File: src/rtl/arcade_loader.sv
// HPS download sink for an arcade core: routes ROM bytes to a write port,
// captures machine-select and DIP bytes, and holds the core in reset around downloads.
module arcade_loader #(
    parameter int HOLD_CYCLES = 16,
    parameter int ROM_BYTES   = 16384
) (
    input  logic        clk_sys,
    input  logic        reset,
    input  logic        ioctl_download,
    input  logic        ioctl_wr,
    input  logic [24:0] ioctl_addr,
    input  logic [7:0]  ioctl_dout,
    input  logic [7:0]  ioctl_index,
    output logic        rom_wr,
    output logic [15:0] rom_addr,
    output logic [7:0]  rom_data,
    output logic [7:0]  mod,
    output logic [63:0] sw,
    output logic        core_reset,
    output logic [16:0] rom_count,
    output logic        rom_err
);
    localparam int              HW      = $clog2(HOLD_CYCLES + 1);
    localparam logic [HW-1:0]   LP_HEND = HW'(HOLD_CYCLES - 1);
    localparam logic [24:0]     LP_LIM  = 25'(ROM_BYTES);
    localparam logic [16:0]     LP_SAT  = 17'(ROM_BYTES);

    typedef enum logic [2:0] {S_IDLE, S_ROM, S_MOD, S_DIP, S_HOLD} state_t;

    state_t        r_state, w_next, w_entry;
    logic          r_dl_d;
    logic [7:0]    r_idx;
    logic          r_ign;
    logic [HW-1:0] r_hold;
    logic          r_rom_wr;
    logic [15:0]   r_rom_addr;
    logic [7:0]    r_rom_data;
    logic [7:0]    r_mod;
    logic [63:0]   r_sw;
    logic [16:0]   r_rom_count;
    logic          r_rom_err;

    logic w_rise, w_fall, w_xfer, w_idx_chg, w_byte, w_enter, w_ign;

    assign w_rise    = ioctl_download & ~r_dl_d;
    assign w_fall    = ~ioctl_download & r_dl_d;
    assign w_xfer    = (r_state == S_ROM) || (r_state == S_MOD) || (r_state == S_DIP);
    assign w_idx_chg = w_xfer && ioctl_download && (ioctl_index != r_idx);
    // A byte arriving with a changed index belongs to no valid transfer; drop it.
    assign w_byte    = w_xfer && ioctl_wr && !w_idx_chg;
    assign w_enter   = w_rise && ((r_state == S_IDLE) || (r_state == S_HOLD));
    assign w_ign     = (ioctl_index != 8'd0) && (ioctl_index != 8'd1) && (ioctl_index != 8'd254);

    always_comb begin
        w_entry = S_DIP;
        if (ioctl_index == 8'd0)
            w_entry = S_ROM;
        else if (ioctl_index == 8'd1)
            w_entry = S_MOD;
    end

    always_comb begin
        w_next = r_state;
        case (r_state)
            S_IDLE: if (w_rise) w_next = w_entry;
            S_ROM, S_MOD, S_DIP: if (w_idx_chg || w_fall) w_next = S_HOLD;
            S_HOLD: begin
                if (w_rise)
                    w_next = w_entry;
                else if (r_hold == LP_HEND)
                    w_next = S_IDLE;
            end
            default: w_next = S_IDLE;
        endcase
    end

    always_ff @(posedge clk_sys) begin
        if (reset) begin
            r_state     <= S_IDLE;
            // Track the strobe through reset so a transfer still in flight is not re-entered.
            r_dl_d      <= ioctl_download;
            r_idx       <= 8'd0;
            r_ign       <= 1'b0;
            r_hold      <= '0;
            r_rom_wr    <= 1'b0;
            r_rom_addr  <= 16'd0;
            r_rom_data  <= 8'd0;
            r_mod       <= 8'd0;
            r_sw        <= {64{1'b1}};
            r_rom_count <= 17'd0;
            r_rom_err   <= 1'b0;
        end else begin
            r_state  <= w_next;
            r_dl_d   <= ioctl_download;
            r_rom_wr <= 1'b0;
            r_hold   <= (r_state == S_HOLD && w_next == S_HOLD) ? r_hold + 1'b1 : '0;

            if (w_enter) begin
                r_idx <= ioctl_index;
                r_ign <= w_ign;
                if (ioctl_index == 8'd0) begin
                    r_rom_count <= 17'd0;
                    r_rom_err   <= 1'b0;
                end
            end

            if (w_idx_chg)
                r_rom_err <= 1'b1;

            if (r_state == S_ROM && w_byte) begin
                if (ioctl_addr < LP_LIM) begin
                    r_rom_wr    <= 1'b1;
                    r_rom_addr  <= ioctl_addr[15:0];
                    r_rom_data  <= ioctl_dout;
                    r_rom_count <= (r_rom_count == LP_SAT) ? r_rom_count : r_rom_count + 17'd1;
                    if (ioctl_addr != {8'd0, r_rom_count})
                        r_rom_err <= 1'b1;
                end else begin
                    r_rom_err <= 1'b1;
                end
            end

            if (r_state == S_MOD && w_byte)
                r_mod <= ioctl_dout;

            if (r_state == S_DIP && w_byte && !r_ign && ioctl_addr[24:3] == 22'd0)
                r_sw[{ioctl_addr[2:0], 3'b000} +: 8] <= ioctl_dout;
        end
    end

    assign rom_wr     = r_rom_wr;
    assign rom_addr   = r_rom_addr;
    assign rom_data   = r_rom_data;
    assign mod        = r_mod;
    assign sw         = r_sw;
    assign rom_count  = r_rom_count;
    assign rom_err    = r_rom_err;
    assign core_reset = reset || (r_state != S_IDLE) || w_rise;
endmodule

File: config.mk
export PLATFORM = asap7
export DESIGN_NAME = arcade_loader
export DESIGN_NICKNAME = d
export VERILOG_FILES = /design/src/rtl/arcade_loader.sv
export SDC_FILE = /design/constraint.sdc
export NUM_CORES = 1
export LEC_CHECK = 0
export BUFFER_PORTS_ARGS = -buffer_cell BUFx2_ASAP7_75t_R
export CELL_PAD_IN_SITES_DETAIL_PLACEMENT = 1
export CELL_PAD_IN_SITES_GLOBAL_PLACEMENT = 2
export CORE_MARGIN = 1.5
export CORE_UTILIZATION = 37
export CORNER = BC
export CTS_CLUSTER_DIAMETER = 25
export DETAILED_ROUTE_END_ITERATION = 10
export PLACE_DENSITY_LB_ADDON = 0.08
export SLEW_MARGIN = 20
export SYNTH_ARGS = -nofsm -noshare
export SYNTH_HDL_FRONTEND = slang
export SYNTH_SLANG_ARGS = --single-unit
File: constraint.sdc
# times in ps, capacitances in fF
create_clock -name clk_sys -period 400 [get_ports clk_sys]
set_clock_uncertainty 10 [all_clocks]
set_input_delay 80 -clock clk_sys [delete_from_list [all_inputs] [get_ports clk_sys]]
set_output_delay 80 -clock clk_sys [all_outputs]
set_load 5 [all_outputs]
File: asap7_excerpts/config.mk
# Some lines of asap7/config.mk
# The design's config.mk overrides what is set with ?=.
export DONT_USE_CELLS          = *x1p*_ASAP7* *xp*_ASAP7*
export DONT_USE_CELLS          += SDF* ICG*
export MIN_ROUTING_LAYER       ?= M2
export MIN_CLK_ROUTING_LAYER   ?= M4
export MAX_ROUTING_LAYER       ?= M7
File: asap7_excerpts/tech.lef
# Some lines of asap7/lef/asap7_tech_1x_201209.lef
LAYER M1
  TYPE ROUTING ;
  DIRECTION VERTICAL ;
  PITCH 0.036 ;
  WIDTH 0.018 ;
END M1
LAYER M2
  TYPE ROUTING ;
  DIRECTION HORIZONTAL ;
  WIDTH 0.018 ;
  PITCH 0.045 0.036 ;
END M2
LAYER M3
  TYPE ROUTING ;
  DIRECTION VERTICAL ;
  PITCH 0.036 ;
  WIDTH 0.018 ;
END M3
LAYER M4
  TYPE ROUTING ;
  DIRECTION HORIZONTAL ;
  PITCH 0.048 ;
  WIDTH 0.024 ;
END M4
LAYER M5
  TYPE ROUTING ;
  DIRECTION VERTICAL ;
  PITCH 0.048 ;
  WIDTH 0.024 ;
END M5
LAYER M6
  TYPE ROUTING ;
  DIRECTION HORIZONTAL ;
  PITCH 0.064 ;
  WIDTH 0.032 ;
END M6
LAYER M7
  TYPE ROUTING ;
  DIRECTION VERTICAL ;
  PITCH 0.064 ;
  WIDTH 0.032 ;
  TYPE ROUTING ;
  DIRECTION VERTICAL ;
END M7
# Some lines of asap7/lef/asap7sc7p5t_28_R_1x_220121a.lef
SITE asap7sc7p5t
  CLASS CORE ;
  SIZE 0.054 BY 0.270 ;
END asap7sc7p5t
File: asap7_excerpts/setRC.tcl
# Some lines of asap7/setRC.tcl
# kohm/um and fF/um, for estimates until the routed wires are extracted.
set_layer_rc -layer M2 -resistance 4.62311E-02 -capacitance 1.84542E-01
set_layer_rc -layer M3 -resistance 3.63251E-02 -capacitance 1.53955E-01
set_layer_rc -layer M4 -resistance 2.03083E-02 -capacitance 1.89434E-01
set_layer_rc -layer M5 -resistance 1.93005E-02 -capacitance 1.71593E-01
set_layer_rc -layer M6 -resistance 1.18619E-02 -capacitance 1.76146E-01
set_layer_rc -layer M7 -resistance 1.25311E-02 -capacitance 1.47030E-01
set_wire_rc -signal -resistance 3.23151E-02 -capacitance 1.73323E-01
set_wire_rc -clock -resistance 5.13971E-02 -capacitance 1.44549E-01
File: asap7_excerpts/cells.lib
/* An excerpt, not the whole library; the values are those that the flow read. Cells: for some kinds
   of gate, the type with the most total area after synthesis of run 1. It also covers part of the
   worst setup path after synthesis of run 1. Some of that path's arcs have their delay table, in
   full. Further tables are examples, with their first few index points only. All files have the
   units and conditions of the first. Everything else is left out. */
/* asap7/lib/NLDM/asap7sc7p5t_AO_RVT_FF_nldm_211120.lib.gz */
library (asap7sc7p5t_AO_RVT_FF_nldm_211120) {
  delay_model : table_lookup;
  capacitive_load_unit (1,ff);
  leakage_power_unit : "1pW";
  time_unit : "1ps";
  voltage_unit : "1V";
  nom_temperature : 0;
  nom_voltage : 0.77;
  operating_conditions (PVT_0P77V_0C) {
    process : 1;
    temperature : 0;
    voltage : 0.77;
  }
  cell (AO21x1_ASAP7_75t_R) {
    area : 0.08748;
    leakage_power () {
      value : 82.0151;
    }
    pin (Y) {
      direction : output;
      function : "(A1 * A2) + (B)";
    }
    pin (A1) {
      direction : input;
      capacitance : 0.620008;
      rise_capacitance : 0.620008;
      fall_capacitance : 0.611597;
    }
    pin (A2) {
      direction : input;
      capacitance : 0.634173;
      rise_capacitance : 0.634173;
      fall_capacitance : 0.634001;
    }
    pin (B) {
      direction : input;
      capacitance : 0.634463;
      rise_capacitance : 0.626818;
      fall_capacitance : 0.634463;
    }
  }
}
/* asap7/lib/NLDM/asap7sc7p5t_INVBUF_RVT_FF_nldm_220122.lib.gz */
library (asap7sc7p5t_INVBUF_RVT_FF_nldm_211120) {
  lu_table_template (delay_template_7x7_x1) {
    variable_1 : input_net_transition;
    variable_2 : total_output_net_capacitance;
  }
  power_lut_template (power_template_7x7_x1) {
    variable_1 : input_transition_time;
    variable_2 : total_output_net_capacitance;
  }
  cell (BUFx6f_ASAP7_75t_R) {
    area : 0.1458;
    pin (Y) {
      direction : output;
      function : "A";
      timing () {
        related_pin : "A";
        timing_sense : positive_unate;
        timing_type : combinational;
        cell_rise (delay_template_7x7_x1) {
          index_1 ("5, 10, 20, 40, 80, 160, 320");
          index_2 ("2.88, 5.76, 11.52, 23.04, 46.08, 92.16, 184.32");
          values ( \
            "11.1796, 12.8783, 15.8158, 21.211, 31.6714, 52.4367, 93.878", \
            "12.7552, 14.4453, 17.3573, 22.7503, 33.1754, 54.0266, 95.4381", \
            "15.2904, 17.0001, 19.9247, 25.3504, 35.7968, 56.5456, 97.9057", \
            "18.7636, 20.5212, 23.5191, 28.9429, 39.4394, 60.216, 101.649", \
            "23.2679, 25.1298, 28.2278, 33.6601, 44.03, 64.9119, 106.453", \
            "28.7549, 30.8306, 34.1025, 39.6278, 50.11, 70.8639, 112.367", \
            "34.8474, 37.2272, 40.9109, 46.8083, 57.3144, 77.7961, 119.399" \
          );
        }
      }
    }
    pin (A) {
      direction : input;
      capacitance : 1.33316;
      rise_capacitance : 1.33316;
      fall_capacitance : 1.32962;
    }
  }
  cell (INVx1_ASAP7_75t_R) {
    area : 0.04374;
    leakage_power () {
      value : 32.6162;
    }
    pin (Y) {
      direction : output;
      function : "!A";
      internal_power () {
        related_pin : "A";
        rise_power (power_template_7x7_x1) {
          index_1 ("5, 10, 20");
          index_2 ("0.72, 1.44, 2.88");
          values ( \
            "0.156114, 0.160783, 0.164614", \
            "0.150311, 0.153121, 0.155965", \
            "0.152338, 0.153436, 0.154352" \
          );
        }
      }
    }
    pin (A) {
      direction : input;
      capacitance : 0.683716;
      rise_capacitance : 0.683678;
      fall_capacitance : 0.683716;
    }
  }
}
/* asap7/lib/NLDM/asap7sc7p5t_OA_RVT_FF_nldm_211120.lib.gz */
library (asap7sc7p5t_OA_RVT_FF_nldm_211120) {
  cell (OA211x2_ASAP7_75t_R) {
    area : 0.11664;
    leakage_power () {
      value : 109.87;
    }
    pin (Y) {
      direction : output;
      function : "(A1 * B * C) + (A2 * B * C)";
    }
    pin (A1) {
      direction : input;
      capacitance : 0.541166;
      rise_capacitance : 0.536639;
      fall_capacitance : 0.541166;
    }
    pin (A2) {
      direction : input;
      capacitance : 0.570419;
      rise_capacitance : 0.570067;
      fall_capacitance : 0.570419;
    }
    pin (B) {
      direction : input;
      capacitance : 0.437017;
      rise_capacitance : 0.437017;
      fall_capacitance : 0.430291;
    }
    pin (C) {
      direction : input;
      capacitance : 0.447261;
      rise_capacitance : 0.447261;
      fall_capacitance : 0.439142;
    }
  }
}
/* asap7/lib/NLDM/asap7sc7p5t_SIMPLE_RVT_FF_nldm_211120.lib.gz */
library (asap7sc7p5t_SIMPLE_RVT_FF_nldm_250407) {
  lu_table_template (delay_template_7x7) {
    variable_1 : input_net_transition;
    variable_2 : total_output_net_capacitance;
  }
  cell (AND4x2_ASAP7_75t_R) {
    area : 0.11664;
    pin (Y) {
      direction : output;
      function : "(A * B * C * D)";
      timing () {
        related_pin : "C";
        timing_sense : positive_unate;
        timing_type : combinational;
        cell_rise (delay_template_7x7) {
          index_1 ("5, 10, 20, 40, 80, 160, 320");
          index_2 ("1.44, 2.88, 5.76, 11.52, 23.04, 46.08, 92.16");
          values ( \
            "25.9816, 29.2532, 34.5815, 43.5585, 59.6119, 90.3532, 151.238", \
            "26.7633, 30.035, 35.3594, 44.3391, 60.3978, 91.1346, 151.998", \
            "28.2123, 31.4812, 36.802, 45.783, 61.8433, 92.5866, 153.455", \
            "30.7819, 34.1187, 39.4937, 48.5091, 64.6129, 95.3696, 156.24", \
            "34.9204, 38.3055, 43.7249, 52.9051, 69.1761, 100.047, 160.919", \
            "41.2708, 44.787, 50.3954, 59.6683, 76.0056, 107.025, 168.1", \
            "50.6486, 54.4838, 60.4592, 70.0532, 86.6389, 117.699, 178.812" \
          );
        }
      }
    }
    pin (A) {
      direction : input;
      capacitance : 0.656848;
      rise_capacitance : 0.655768;
      fall_capacitance : 0.656848;
    }
    pin (B) {
      direction : input;
      capacitance : 0.613642;
      rise_capacitance : 0.613642;
      fall_capacitance : 0.602716;
    }
    pin (C) {
      direction : input;
      capacitance : 0.611367;
      rise_capacitance : 0.611367;
      fall_capacitance : 0.600087;
    }
    pin (D) {
      direction : input;
      capacitance : 0.629098;
      rise_capacitance : 0.629098;
      fall_capacitance : 0.616871;
    }
  }
  cell (NAND2x1_ASAP7_75t_R) {
    area : 0.08748;
    cell_leakage_power : 73.0228;
    leakage_power () {
      value : 73.0228;
    }
    pin (Y) {
      direction : output;
      function : "(!A) + (!B)";
    }
    pin (A) {
      direction : input;
      capacitance : 1.07898;
      rise_capacitance : 1.07898;
      fall_capacitance : 1.04531;
    }
    pin (B) {
      direction : input;
      capacitance : 1.08055;
      rise_capacitance : 1.07894;
      fall_capacitance : 1.08055;
    }
  }
  cell (OR5x2_ASAP7_75t_R) {
    area : 0.13122;
    pin (Y) {
      direction : output;
      function : "(A) + (B) + (C) + (D) + (E)";
      timing () {
        related_pin : "E";
        timing_sense : positive_unate;
        timing_type : combinational;
        cell_fall (delay_template_7x7) {
          index_1 ("5, 10, 20, 40, 80, 160, 320");
          index_2 ("1.44, 2.88, 5.76, 11.52, 23.04, 46.08, 92.16");
          values ( \
            "38.7573, 42.3403, 48.0643, 57.3065, 72.8786, 100.977, 154.95", \
            "39.629, 43.2119, 48.9314, 58.1752, 73.7718, 101.849, 155.817", \
            "41.0687, 44.6497, 50.3752, 59.6173, 75.1861, 103.284, 157.262", \
            "43.5211, 47.094, 52.8211, 62.0677, 77.6479, 105.745, 159.718", \
            "46.9459, 50.6032, 56.4196, 65.7553, 81.4581, 109.614, 163.574", \
            "51.8719, 55.6202, 61.5951, 71.183, 87.1176, 115.505, 169.602", \
            "60.4413, 64.4383, 70.7547, 80.7587, 97.1399, 125.764, 180.017" \
          );
        }
      }
    }
    pin (A) {
      direction : input;
      capacitance : 0.567263;
      rise_capacitance : 0.567263;
      fall_capacitance : 0.565762;
    }
    pin (B) {
      direction : input;
      capacitance : 0.522543;
      rise_capacitance : 0.511176;
      fall_capacitance : 0.522543;
    }
    pin (C) {
      direction : input;
      capacitance : 0.520554;
      rise_capacitance : 0.508496;
      fall_capacitance : 0.520554;
    }
    pin (D) {
      direction : input;
      capacitance : 0.52043;
      rise_capacitance : 0.507623;
      fall_capacitance : 0.52043;
    }
    pin (E) {
      direction : input;
      capacitance : 0.562403;
      rise_capacitance : 0.54886;
      fall_capacitance : 0.562403;
    }
  }
}
/* asap7/lib/NLDM/asap7sc7p5t_SEQ_RVT_FF_nldm_220123.lib */
library (asap7sc7p5t_SEQ_RVT_FF_nldm_220123) {
  power_lut_template (passive_power_template_7x1) {
    variable_1 : input_transition_time;
  }
  cell (DFFHQNx1_ASAP7_75t_R) {
    area : 0.2916;
    leakage_power () {
      value : 150.698;
    }
    pin (QN) {
      direction : output;
      function : "IQN";
    }
    pin (CLK) {
      direction : input;
      capacitance : 0.52201;
      rise_capacitance : 0.517449;
      fall_capacitance : 0.52201;
      internal_power () {
        when : "(!D * !QN)";
        fall_power (passive_power_template_7x1) {
          index_1 ("5, 10");
          values ( \
            "0.729938, 0.724046" \
          );
        }
      }
    }
    pin (D) {
      direction : input;
      capacitance : 0.62135;
      rise_capacitance : 0.62135;
      fall_capacitance : 0.619256;
    }
    ff (IQN,IQNN) {
      clocked_on : "CLK";
      next_state : "!D";
    }
  }
}
Use of the excerpt's cells after synthesis of run 1
{ "synth_cells_by_type": {"columns": ["lib_cell", "count", "area_um2"], "rows": [
  ["DFFHQNx1", 133, 38.783],
  ["INVx1", 134, 5.861],
  ["OA211x2", 43, 5.016],
  ["AO21x1", 50, 4.374],
  ["NAND2x1", 45, 3.937],
  ["BUFx6f", 9, 1.312],
  ["AND4x2", 9, 1.050],
  ["OR5x2", 1, 0.131],
  ["types not in the excerpt (28)", 334, 33.272],
  ["all cells", 758, 93.735]
]} }

Slew, load and delay along the worst setup path after synthesis of run 1
OpenSTA, ideal clock, no wires.
{ "synth_path_start": {"path_type": "input-to-reg", "port_arrival_ps": 80.0} }
{ "synth_path_arcs": {"columns": ["lib_cell", "pins", "edges", "input_slew_ps", "fanout", "output_load_fF", "arc_delay_ps", "out_arrival_ps"], "rows": [
  ["OR4x1", "D->Y", "fall->fall", 0.0, 1, 0.56, 24.1, 104.1],
  ["OR5x2", "E->Y", "fall->fall", 9.1, 4, 6.23, 49.5, 153.6],
  ["NOR3x2", "A->Y", "fall->rise", 26.8, 8, 4.89, 17.0, 170.5],
  ["AND4x2", "C->Y", "rise->rise", 24.7, 7, 4.78, 35.6, 206.2],
  ["BUFx6f", "A->Y", "rise->rise", 22.6, 10, 9.91, 19.6, 225.7],
  ["AND2x2", "B->Y", "rise->rise", 13.6, 1, 0.63, 15.6, 241.3],
  ["OR3x2", "C->Y", "rise->rise", 6.3, 1, 0.62, 11.6, 252.9]
]} }
{ "synth_capture": {"arrival_ps": 252.9, "required_time_ps": 375.1, "setup_slack_ps": 122.2} }

==> flow_summary.toml, run 1 <==
[sta]
period_share_pct = 72.4
slew_headroom_pct = 69.4
tns_ps = 0
post-route-min-period_ps = 290
tightest_slew_ps = 97.8
worst_slack_ps = 110
hold_viol_final = 0
rsz0062_at_grt = "no"
drv_slew = 0
max_freq_mhz = 3450
hold_ws_ps = 11.1
setup-violations-final = 0

[flow_run]
drv_cap = 0

[synthesis]
synth_seq_area_share_pct = 41.4
syn_avg_cell_area_sq_um = 0.124
yosys-top-cells-area = "DFFHQNx1, INVx1, OA211x2, AO21x1, NAND2x1"
yosys_warnings = 1
yosysTopAreaCell = "DFFHQNx1"
synth_top_cell_area_share_pct = 41.4
synth_nets = 803
ys_seq_elements = 133
synth_cell_type_count = 36
synth_cells = 758
syn_area_sq_um = 93.7

[global_route]
grt_max_degree = 47
grt_overflow = 0
grt_pass1_wl_um = 3800
grt_pass1_vias = 6863
grt_usage_pct = 8.30

[power_and_ir_drop]
p_int_w = 0.000991
p_seq_share_pct = 40.2
leakage_nw = 80.9
pwr-share-comb_pct = 6.3
switchingPower_w = 0.000288
sw_frac_of_total_pct = 22.5
p_clk_share_pct = 53.5
vdd_drop_max_mv = 3.74
power_density_nw_per_um2 = 11300

[route]
drtIter0Drc = 132
dr_wl_m3_um = 1200
via_count = 7001
dr.pass1.iters = 4
totalWireLength_um = 2480
wl_per_cell_um = 2.40
wl_m4_um = 171
m2_length_um = 1030
drtAntennaViolNets = 0
viasPerCell = 6.80
top_layer_used = "M5"
drc = 0

[cells_and_area]
drive_above_1_share_pct = 42.8
syn2layout_area_growth_pct = 20.3
final_nets = 946
antenna_cells = 0

[worst_setup_path]
worstSetupPathType = "flip-flop to output pin"
required_ps = 310
r2r_start = "r_state[0]$_SDFF_PP0_"
reg2reg_to = "rom_count[10]$_SDFFE_PP0P_"
cp-startpoint = "r_state[0]$_SDFF_PP0_"
crit_path_max_fanout = 7
endpoint_kind = "output pin"
ff2ff_path_depth = 6
crit_end = "core_reset"
rrSetupSlack_ps = 127
cp.arrival_ps = 200
worst_setup_path_start_kind = "flip-flop"

[cts]
max-clock-path-buffers = 2
postCtsSetupBuffers = 0
numClockSinks = 133
clkSlewWorstSetupHoldPaths_ps = 12
cts_tree = "done"
htree_levels = 4
clock_latency_ps = 64
clockRootBuffer = "BUFx4"
cts_resized = 0
cts_hold_buf = 0
numCtsBuffers = 17

[floorplan]
pin_count = 161
core_region_area_sq_um = 249
die_x_um = 18.9
start_util_pct = 37.7
rows = 58
dieArea_sq_um = 358
fp.dieH_um = 18.9

[worst_hold_path]
min_path_type = "input port to flip-flop"

[place]
numPortBuffers = 160
gp_congestion = 0.543
hpwlAfterDp_um = 1880
dpl_worst_slack_ps = 79.5

[outcome]
status = "completed"
==> per-stage QoR <==
step / power, W / std cells / cell area, sq um / util (%)
5_1_grt: 0.00130 / 1030 / 113 / 45.3
3_3_place_gp: 0.000611 / 998 / 106 / 42.5
6_report: 0.00128 / 1030 / 113 / 45.3
3_5_place_dp: 0.000611 / 998 / 106 / 42.5
2_1_floorplan: 0.000587 / 758 / 93.7 / -
4_1_cts: 0.00128 / 1030 / 113 / 45.3
==> cells in the final DEF (no fill, tap or decap), types with 4 or more instances in the layout <==
| cell type | Yosys | layout |
|---|---|---|
| AND2x2 | 43 | 43 |
| AND3x1 | 19 | 19 |
| AND4x1 | 6 | 6 |
| AND4x2 | 9 | 9 |
| AND5x1 | 6 | 6 |
| AO21x1 | 50 | 50 |
| AO22x1 | 4 | 4 |
| AO32x1 | 5 | 5 |
| BUFx10 | 0 | 16 |
| BUFx12 | 0 | 4 |
| BUFx2 | 31 | 160 |
| BUFx24 | 0 | 4 |
| BUFx3 | 0 | 4 |
| DFFHQNx1 | 133 | 133 |
| INVx1 | 134 | 134 |
| NAND2x1 | 45 | 45 |
| NOR2x1 | 42 | 42 |
| OA211x2 | 43 | 43 |
| OA21x2 | 7 | 7 |
| OAI21x1 | 8 | 8 |
| OR2x2 | 37 | 37 |
| OR3x1 | 36 | 36 |
| OR3x2 | 33 | 33 |
| OR4x1 | 17 | 17 |
| XNOR2x1 | 8 | 8 |
| XNOR2x2 | 16 | 16 |
==> worst max-delay path: stages, from the launching register on <==
cell and delay [ps]:
DFFHQNx1 55, NAND2x1 14, OR3x1 27, OR2x2 20, BUFx2 20
==> per-layer routing <==
layer,up-vias,global-route usage (%)
M1,2753,-
M2,3796,18.2
M3,355,17.0
M4,97,3.17
M5,0,2.07
M6,0,0
M7,-,0
==> power groups by stage <==
stage | combinational [W] | sequential, W | clock [W]
2_1_floorplan | 0.0000577 | 0.000530 | 0
3_3_place_gp | 0.0000802 | 0.000531 | 0
3_5_place_dp | 0.0000807 | 0.000531 | 0
6_report | 0.0000802 | 0.000514 | 0.000684
5_1_grt | 0.0000845 | 0.000514 | 0.000703
4_1_cts | 0.0000810 | 0.000514 | 0.000688
==> worst min-delay path by stage <==
stage / start / to / slack [ps] / cells past startpoint
after detailed placement: rom_addr[14]$_SDFFE_PP0P_ / rom_addr[14]$_SDFFE_PP0P_ / 31 / 2
after global placement: rom_addr[14]$_SDFFE_PP0P_ / rom_addr[14]$_SDFFE_PP0P_ / 30 / 2
final: ioctl_download / r_dl_d$_DFF_P_ / 11 / 1
after global routing: ioctl_download / r_dl_d$_DFF_P_ / 8 / 1
after CTS: ioctl_download / r_dl_d$_DFF_P_ / 10 / 1
after floorplan: r_hold[4]$_SDFF_PP0_ / r_hold[4]$_SDFF_PP0_ / 31 / 2
==> cells in the mapped netlist <==
cell type  instances
OA31x2             1
INVx1            134
DFFHQNx1         133
AND2x2            43
XNOR2x1            8
OR2x2             37
BUFx2             31
OR4x2              1
OR5x1              3
AO21x1            50
AOI211x1           1
OR2x4              1
XNOR2x2           16
NOR2x2             1
OAI22x1            1
NOR3x1             1
OR3x2             33
OAI21x1            8
OR4x1             17
XOR2x2             1
AND5x1             6
AO22x1             4
OA21x2             7
AND4x1             6
NOR3x2             1
NAND3x1            1
BUFx6f             9
AO32x1             5
OR5x2              1
AND3x1            19
OR3x1             36
NAND2x1           45
OA211x2           43
NOR2x1            42
AOI21x1            3
AND4x2             9
==> logic make-up (layout without fill, tap and decap cells) <==
group | Yosys count | count (layout) | share of synthesized area [%]
AO/OA/AOI/OAI | 123 | 123 | 13.9
AND/OR/NAND/NOR | 303 | 303 | 30.3
buffers and inverters | 174 | 330 | 10.1
flip-flops | 133 | 133 | 41.4
XOR/XNOR | 25 | 25 | 4.40
==> area by class of cell <==
type / instances / area [sq um]
Multi-Input combinational cell: 451 / 45.5
Sequential cell: 133 / 38.8
Inverter: 134 / 5.86
Clock inverter: 7 / 1.11
Tap cell: 116 / 3.38
Fill cell: 1661 / 136
Clock buffer: 25 / 6.05
Timing Repair Buffer: 164 / 12.0
==> flip-flops by register name, indices dropped and copies added (netlist names) <==
| name | count |
|---|---|
| sw | 64 |
| rom_count | 17 |
| rom_addr | 16 |
| mod | 8 |
| r_idx | 8 |
| rom_data | 8 |
| r_hold | 5 |
| r_state | 3 |
| r_dl_d | 1 |
| r_ign | 1 |
| rom_err | 1 |
| rom_wr | 1 |
Power figures use the tool's default switching activity.
==> run 2: changes to the inputs <==
--- a/config.mk
+++ b/config.mk
@@ -9,7 +9,7 @@
 export CELL_PAD_IN_SITES_DETAIL_PLACEMENT = 1
 export CELL_PAD_IN_SITES_GLOBAL_PLACEMENT = 2
 export CORE_MARGIN = 1.5
-export CORE_UTILIZATION = 37
+export CORE_UTILIZATION = 35
 export CORNER = BC
 export CTS_CLUSTER_DIAMETER = 25
 export DETAILED_ROUTE_END_ITERATION = 10
==> constraint.sdc (replaced) <==
# times in ps, capacitances in fF
create_clock -name clk_sys -period 270 [get_ports clk_sys]
set_clock_uncertainty 10 [all_clocks]
set_input_delay 54 -clock clk_sys [delete_from_list [all_inputs] [get_ports clk_sys]]
set_output_delay 54 -clock clk_sys [all_outputs]
set_load 5 [all_outputs]
==> run 2 against run 1 <==
Against the previous run:
- total power rose by 36%
- first-iteration DRC count is 9.1% higher
- sequential cell count stayed put
- setup slack worse by 98 ps
- core utilization is 2.0 points lower
- final cell count grew 3.1%
- clock power up 24%
- sequential power is 48% higher
- cell area is 1.5% higher
- wire length rose by 1.1%
- critical endpoint unchanged
- highest routed layer unchanged
==> flow_summary.toml, run 2 (synthesis gave the netlist of run 1 again) <==
[cells_and_area]
final_area_sq_um = 114
final_common_cell = "BUFx2"
antenna_cells = 0
drive_above_1_share_pct = 44.5
syn2layout_area_growth_pct = 22.1
layoutNonFillerInstCount = 1062
final_cell_mix = "BUFx2, INVx1, DFFHQNx1, AO21x1, NAND2x1"
final_nets = 974
largest_reg_flops = 64

[cts]
max-clock-path-buffers = 2
numClockSinks = 133
cts_tree = "done"
clock_latency_ps = 63
numCtsBuffers = 17
clockRootBuffer = "BUFx4"
clkSlewWorstSetupHoldPaths_ps = 11
htree_levels = 4
cts_resized = 0

[route]
dr.pass1.iters = 4
viasPerCell = 6.68
via_count = 7098
drc = 0
wl_per_cell_um = 2.36
drtIter0Drc = 144
totalWireLength_um = 2500
drtAntennaViolNets = 0

[floorplan]
dieArea_sq_um = 375
start_util_pct = 35.5
rows = 60
pin_count = 161
fp.dieH_um = 19.4
die_x_um = 19.4
core_region_area_sq_um = 264

[worst_setup_path]
r2r_start = "r_state[0]$_SDFF_PP0_"
crit_path_max_fanout = 7
slowest_stage = "DFFHQNx1"
ff2ff_path_depth = 7
required_ps = 206
worst_setup_path_start_kind = "flip-flop"
rrSetupSlack_ps = 27
critPathMaxStageDelay_ps = 54
critPathBufInv = 1
cp.arrival_ps = 193
reg2reg_to = "sw[40]$_SDFFE_PP1P_"
path_cells = "NAND2x1 > OR3x1 > OR2x2 > BUFx2"
critPathTopFamily = "simple AND/OR/NAND/NOR gates"
endpoint_kind = "output pin"
worstSetupPathType = "flip-flop to output pin"

[flow_run]
drv_cap = 0

[sta]
rsz0062_at_grt = "no"
hold_viol_final = 0
post-route-min-period_ps = 257
setup-violations-final = 0
period_share_pct = 95.3
slew_headroom_pct = 48.3
tns_ps = 0
worst_slack_ps = 12.7
tightest_slew_ps = 165
drv_slew = 0
max_freq_mhz = 3890

[power_and_ir_drop]
leakage_nw = 84.1
total_power_w = 0.00174
power_density_nw_per_um2 = 15200
vdd_drop_max_mv = 5.38

[worst_hold_path]
min_path_type = "input port to flip-flop"
min_path_cells = 2
hold_end = "mod[2]$_SDFFE_PP0P_"
hold_start = "ioctl_dout[2]"

[outcome]
status = "completed"

[global_route]
grt_use_m3_pct = 16.3
grt_max_degree = 65
grt_overflow = 0
grt_usage_pct = 7.98
grt_most_used_layer = "M2"
grt_pass1_wl_um = 3760
m2_usage_pct = 17.7
gr-usage-m4_pct = 2.36
grt_pass1_vias = 6960

[place]
numPortBuffers = 160
gp_congestion = 0.543
dpl_cell_area_sq_um = 109
dpl_worst_slack_ps = -6.05
dpl.cell_count = 1027
hpwlAfterDp_um = 1900
run 2: worst register-to-register path, stage by stage (launching register included):
cell,delay (ps)
DFFHQNx1,53
OR3x1,26
OR5x1,41
NOR3x2,20
AND4x2,32
BUFx6f,18
OR2x2,22
AO21x1,13
run 2: how the worst max path moves through the flow:
stage,from,end,cells after the start,slack [ps]
CTS,r_state[0]$_SDFF_PP0_,core_reset,4,10
finish,r_state[0]$_SDFF_PP0_,core_reset,4,13
global route,r_state[0]$_SDFF_PP0_,core_reset,4,5
global placement,ioctl_addr[24],sw[30]$_SDFFE_PP1P_,8,-6
floorplan,ioctl_addr[18],sw[6]$_SDFFE_PP1P_,7,18
detailed placement,ioctl_addr[24],sw[29]$_SDFFE_PP1P_,8,-6
run 2: metal layers:
metal	routed length (um)	vias to the layer above	share of wire, %
M1	-	2807	-
M7	0	-	0
M4	150	101	6.0
M6	0	0	0
M2	1040	3872	42
M3	1220	318	49
M5	91	0	3.6
run 2: cell type report:
cell class / instances / area (sq um)
fillers: 1740 / 150
multi-input cells: 451 / 45.5
flip-flops and latches: 133 / 38.8
repair buffers: 192 / 15.2
inverters: 134 / 5.86
clock buffers: 24 / 4.90
well taps: 120 / 3.50
clock inverters: 8 / 0.685
run 2: report_power, final:
part	internal, W	switching, W	total (W)
clock	0.000521	0.000328	0.000850
combinational	0.0000538	0.0000712	0.000125
sequential	0.000754	0.00000762	0.000762
total	0.00133	0.000407	0.00174
run 2: per-stage QoR:
stage	hold slack (ps)	utilization, %
2_1_floorplan	31.4	-
3_3_place_gp	31.7	41.1
3_5_place_dp	31.3	41.1
4_1_cts	2.77	43.3
5_1_grt	1.58	43.3
6_report	5.71	43.3
run 2: timing repair:
item / in CTS / in global routing
setup buffers: 0 / 0
endpoints found under the hold margin: 2 / 0
hold buffers: 3 / 0
==> run 3: changes to the inputs <==
==> config.mk (replaced) <==
export PLATFORM = asap7
export DESIGN_NAME = arcade_loader
export DESIGN_NICKNAME = d
export VERILOG_FILES = /design/src/rtl/arcade_loader.sv
export SDC_FILE = /design/constraint.sdc
export NUM_CORES = 1
export LEC_CHECK = 0
export CELL_PAD_IN_SITES_DETAIL_PLACEMENT = 1
export CELL_PAD_IN_SITES_GLOBAL_PLACEMENT = 2
export CORE_MARGIN = 1.5
export CORE_UTILIZATION = 38
export CORNER = BC
export CTS_CLUSTER_DIAMETER = 25
export DETAILED_ROUTE_END_ITERATION = 10
export DONT_BUFFER_PORTS = 1
export PLACE_DENSITY = 0.87
export SLEW_MARGIN = 20
export SYNTH_ARGS = -nofsm -noshare
export SYNTH_HDL_FRONTEND = slang
export SYNTH_SLANG_ARGS = --single-unit
==> run 3 against run 2 <==
Against the previous run:
- setup slack improved by 6.7 ps
- clock power decreased by 4.2%
- non-clock buffer count decreased by 141
- wire length decreased by 0.80%
- sequential share of layout area increased by 3.2 points
- sequential power about the same
- cell area decreased by 8.7%
- hold slack got worse by 2.9 ps
- clock-buffer cell count decreased by 7
- fmax increased by 2.7%
- largest power group unchanged
- highest routed layer unchanged
==> flow_summary.toml, run 3 (synthesis gave the netlist of run 1 again) <==
[global_route]
grt_overflow = 0
grt_pass1_vias = 6232
grt_usage_pct = 8.43
grt_max_degree = 59
grt_pass1_wl_um = 3610

[cts]
numClockSinks = 133
clock_latency_ps = 63
postCtsSetupBuffers = 0
clkSlewWorstSetupHoldPaths_ps = 17
cts_tree = "done"
htree_levels = 4
max-clock-path-buffers = 2
clockRootBuffer = "BUFx4"
numCtsBuffers = 17

[worst_setup_path]
crit_path_max_fanout = 16
worst_setup_path_start_kind = "flip-flop"
required_ps = 313
path_cells = "XNOR2x1 > OR4x1 > OAI21x1 > AND4x2 > AND2x2 > OR3x2"
critPathMaxStageDelay_ps = 58
worstSetupPathType = "flip-flop to flip-flop"
cp.arrival_ps = 294
critPathBufInv = 0
critPathTopFamily = "simple AND/OR/NAND/NOR gates"
endpoint_kind = "flip-flop"
slowest_stage = "AND4x2"

[sta]
max_freq_mhz = 3990
setup-violations-final = 0
worst_slack_ps = 19.3
period_share_pct = 92.8
drv_slew = 0
slew_headroom_pct = 62.1
rsz0062_at_grt = "no"
tightest_slew_ps = 121
hold_viol_final = 0
tns_ps = 0
post-route-min-period_ps = 251

[place]
gp_congestion = 0.540
dpl_cell_area_sq_um = 95.0
hpwlAfterDp_um = 1750
numPortBuffers = 0
dpl_worst_slack_ps = 0.434

[cells_and_area]
drive_above_1_share_pct = 34.8
antenna_cells = 0
largest_reg_flops = 64
syn2layout_area_growth_pct = 11.4
final_area_sq_um = 104
final_nets = 833
final_cell_mix = "INVx1, DFFHQNx1, AO21x1, NAND2x1"
final_common_cell = "INVx1"

[route]
totalWireLength_um = 2480
dr.pass1.iters = 4
via_count = 6618
wl_per_cell_um = 2.71
drc = 0
drtAntennaViolNets = 0
viasPerCell = 7.23
drtIter0Drc = 117

[worst_hold_path]
min_path_type = "input port to flip-flop"

[power_and_ir_drop]
p_seq_share_pct = 45.5
sw_frac_of_total_pct = 27.9
power_density_nw_per_um2 = 16000
pwr-share-comb_pct = 5.7
switchingPower_w = 0.000466
p_clk_share_pct = 48.8
p_int_w = 0.00120
vdd_drop_max_mv = 5.08
leakage_nw = 70.7

[floorplan]
core_region_area_sq_um = 241
pin_count = 161
start_util_pct = 38.9
rows = 57
die_x_um = 18.7
fp.dieH_um = 18.7
dieArea_sq_um = 350

[outcome]
status = "completed"

[flow_run]
drv_cap = 0
-- run 3: cell count changes in the layout (fill, tap and decap cells not counted), sizes merged --
cell | before | now
BUF | 216 | 68
CKINVDC | 0 | 8
INV | 142 | 141
-- run 3: path summary, 6_finish.rpt --
path / start / end / slack [ps] / depth (start not counted)
max: r_idx[5]$_SDFFE_PP0P_ / sw[14]$_SDFFE_PP1P_ / 19 / 6
min: ioctl_dout[5] / sw[45]$_SDFFE_PP1P_ / 3 / 2
max reg2reg: r_idx[5]$_SDFFE_PP0P_ / sw[14]$_SDFFE_PP1P_ / 19 / 6
min reg2reg: r_hold[4]$_SDFF_PP0_ / r_hold[4]$_SDFF_PP0_ / 33 / 2
-- run 3: repair_timing --
action | 4_1_cts | 5_1_grt
hold endpoints to repair | 23 | 5
hold buffers | 30 | 5
resized for setup | 0 | 1
endpoints found under the setup margin | 0 | 3
-- run 3: final cells by class --
cell class	count	area, sq um
Clock buffer	17	3.37
Clock inverter	15	3.48
Fill cell	1548	137
Inverter	134	5.86
Multi-Input combinational cell	451	45.6
Sequential cell	133	38.8
Tap cell	114	3.32
Timing Repair Buffer	51	4.07
-- run 3: power groups by stage --
stage	sequential (W)	combinational [W]	clock [W]
after detailed placement	0.000786	0.0000806	0
after floorplan	0.000784	0.0000854	0
after CTS	0.000761	0.0000943	0.000819
after global placement	0.000786	0.0000803	0
after global routing	0.000760	0.000100	0.000845
final	0.000760	0.0000954	0.000814
-- run 3: worst register-to-register path: stages, from the launching register on --
cell and delay (ps):
DFFHQNx1 44, XNOR2x1 19, OR4x1 31, OAI21x1 36, AND4x2 61, AND2x2 28
OR3x2 12
-- run 3: layer usage --
metal	GRT usage [%]	routed length, um	vias up
M5	2.30	113	0
M4	4.07	289	110
M7	0	0	-
M2	19.0	990	3580
M1	-	-	2527
M3	16.0	1090	401
M6	0	0	0
-- run 3: through the flow --
step	power (W)	std cells	hold slack, ps	utilization [%]
after detailed placement	0.000866	848	32.3	39.4
after global placement	0.000866	848	32.2	39.4
final	0.00167	915	2.85	43.3
after global routing	0.00171	915	0.0325	43.3
after CTS	0.00167	910	0.197	43.2
after floorplan	0.000870	758	31.4	-
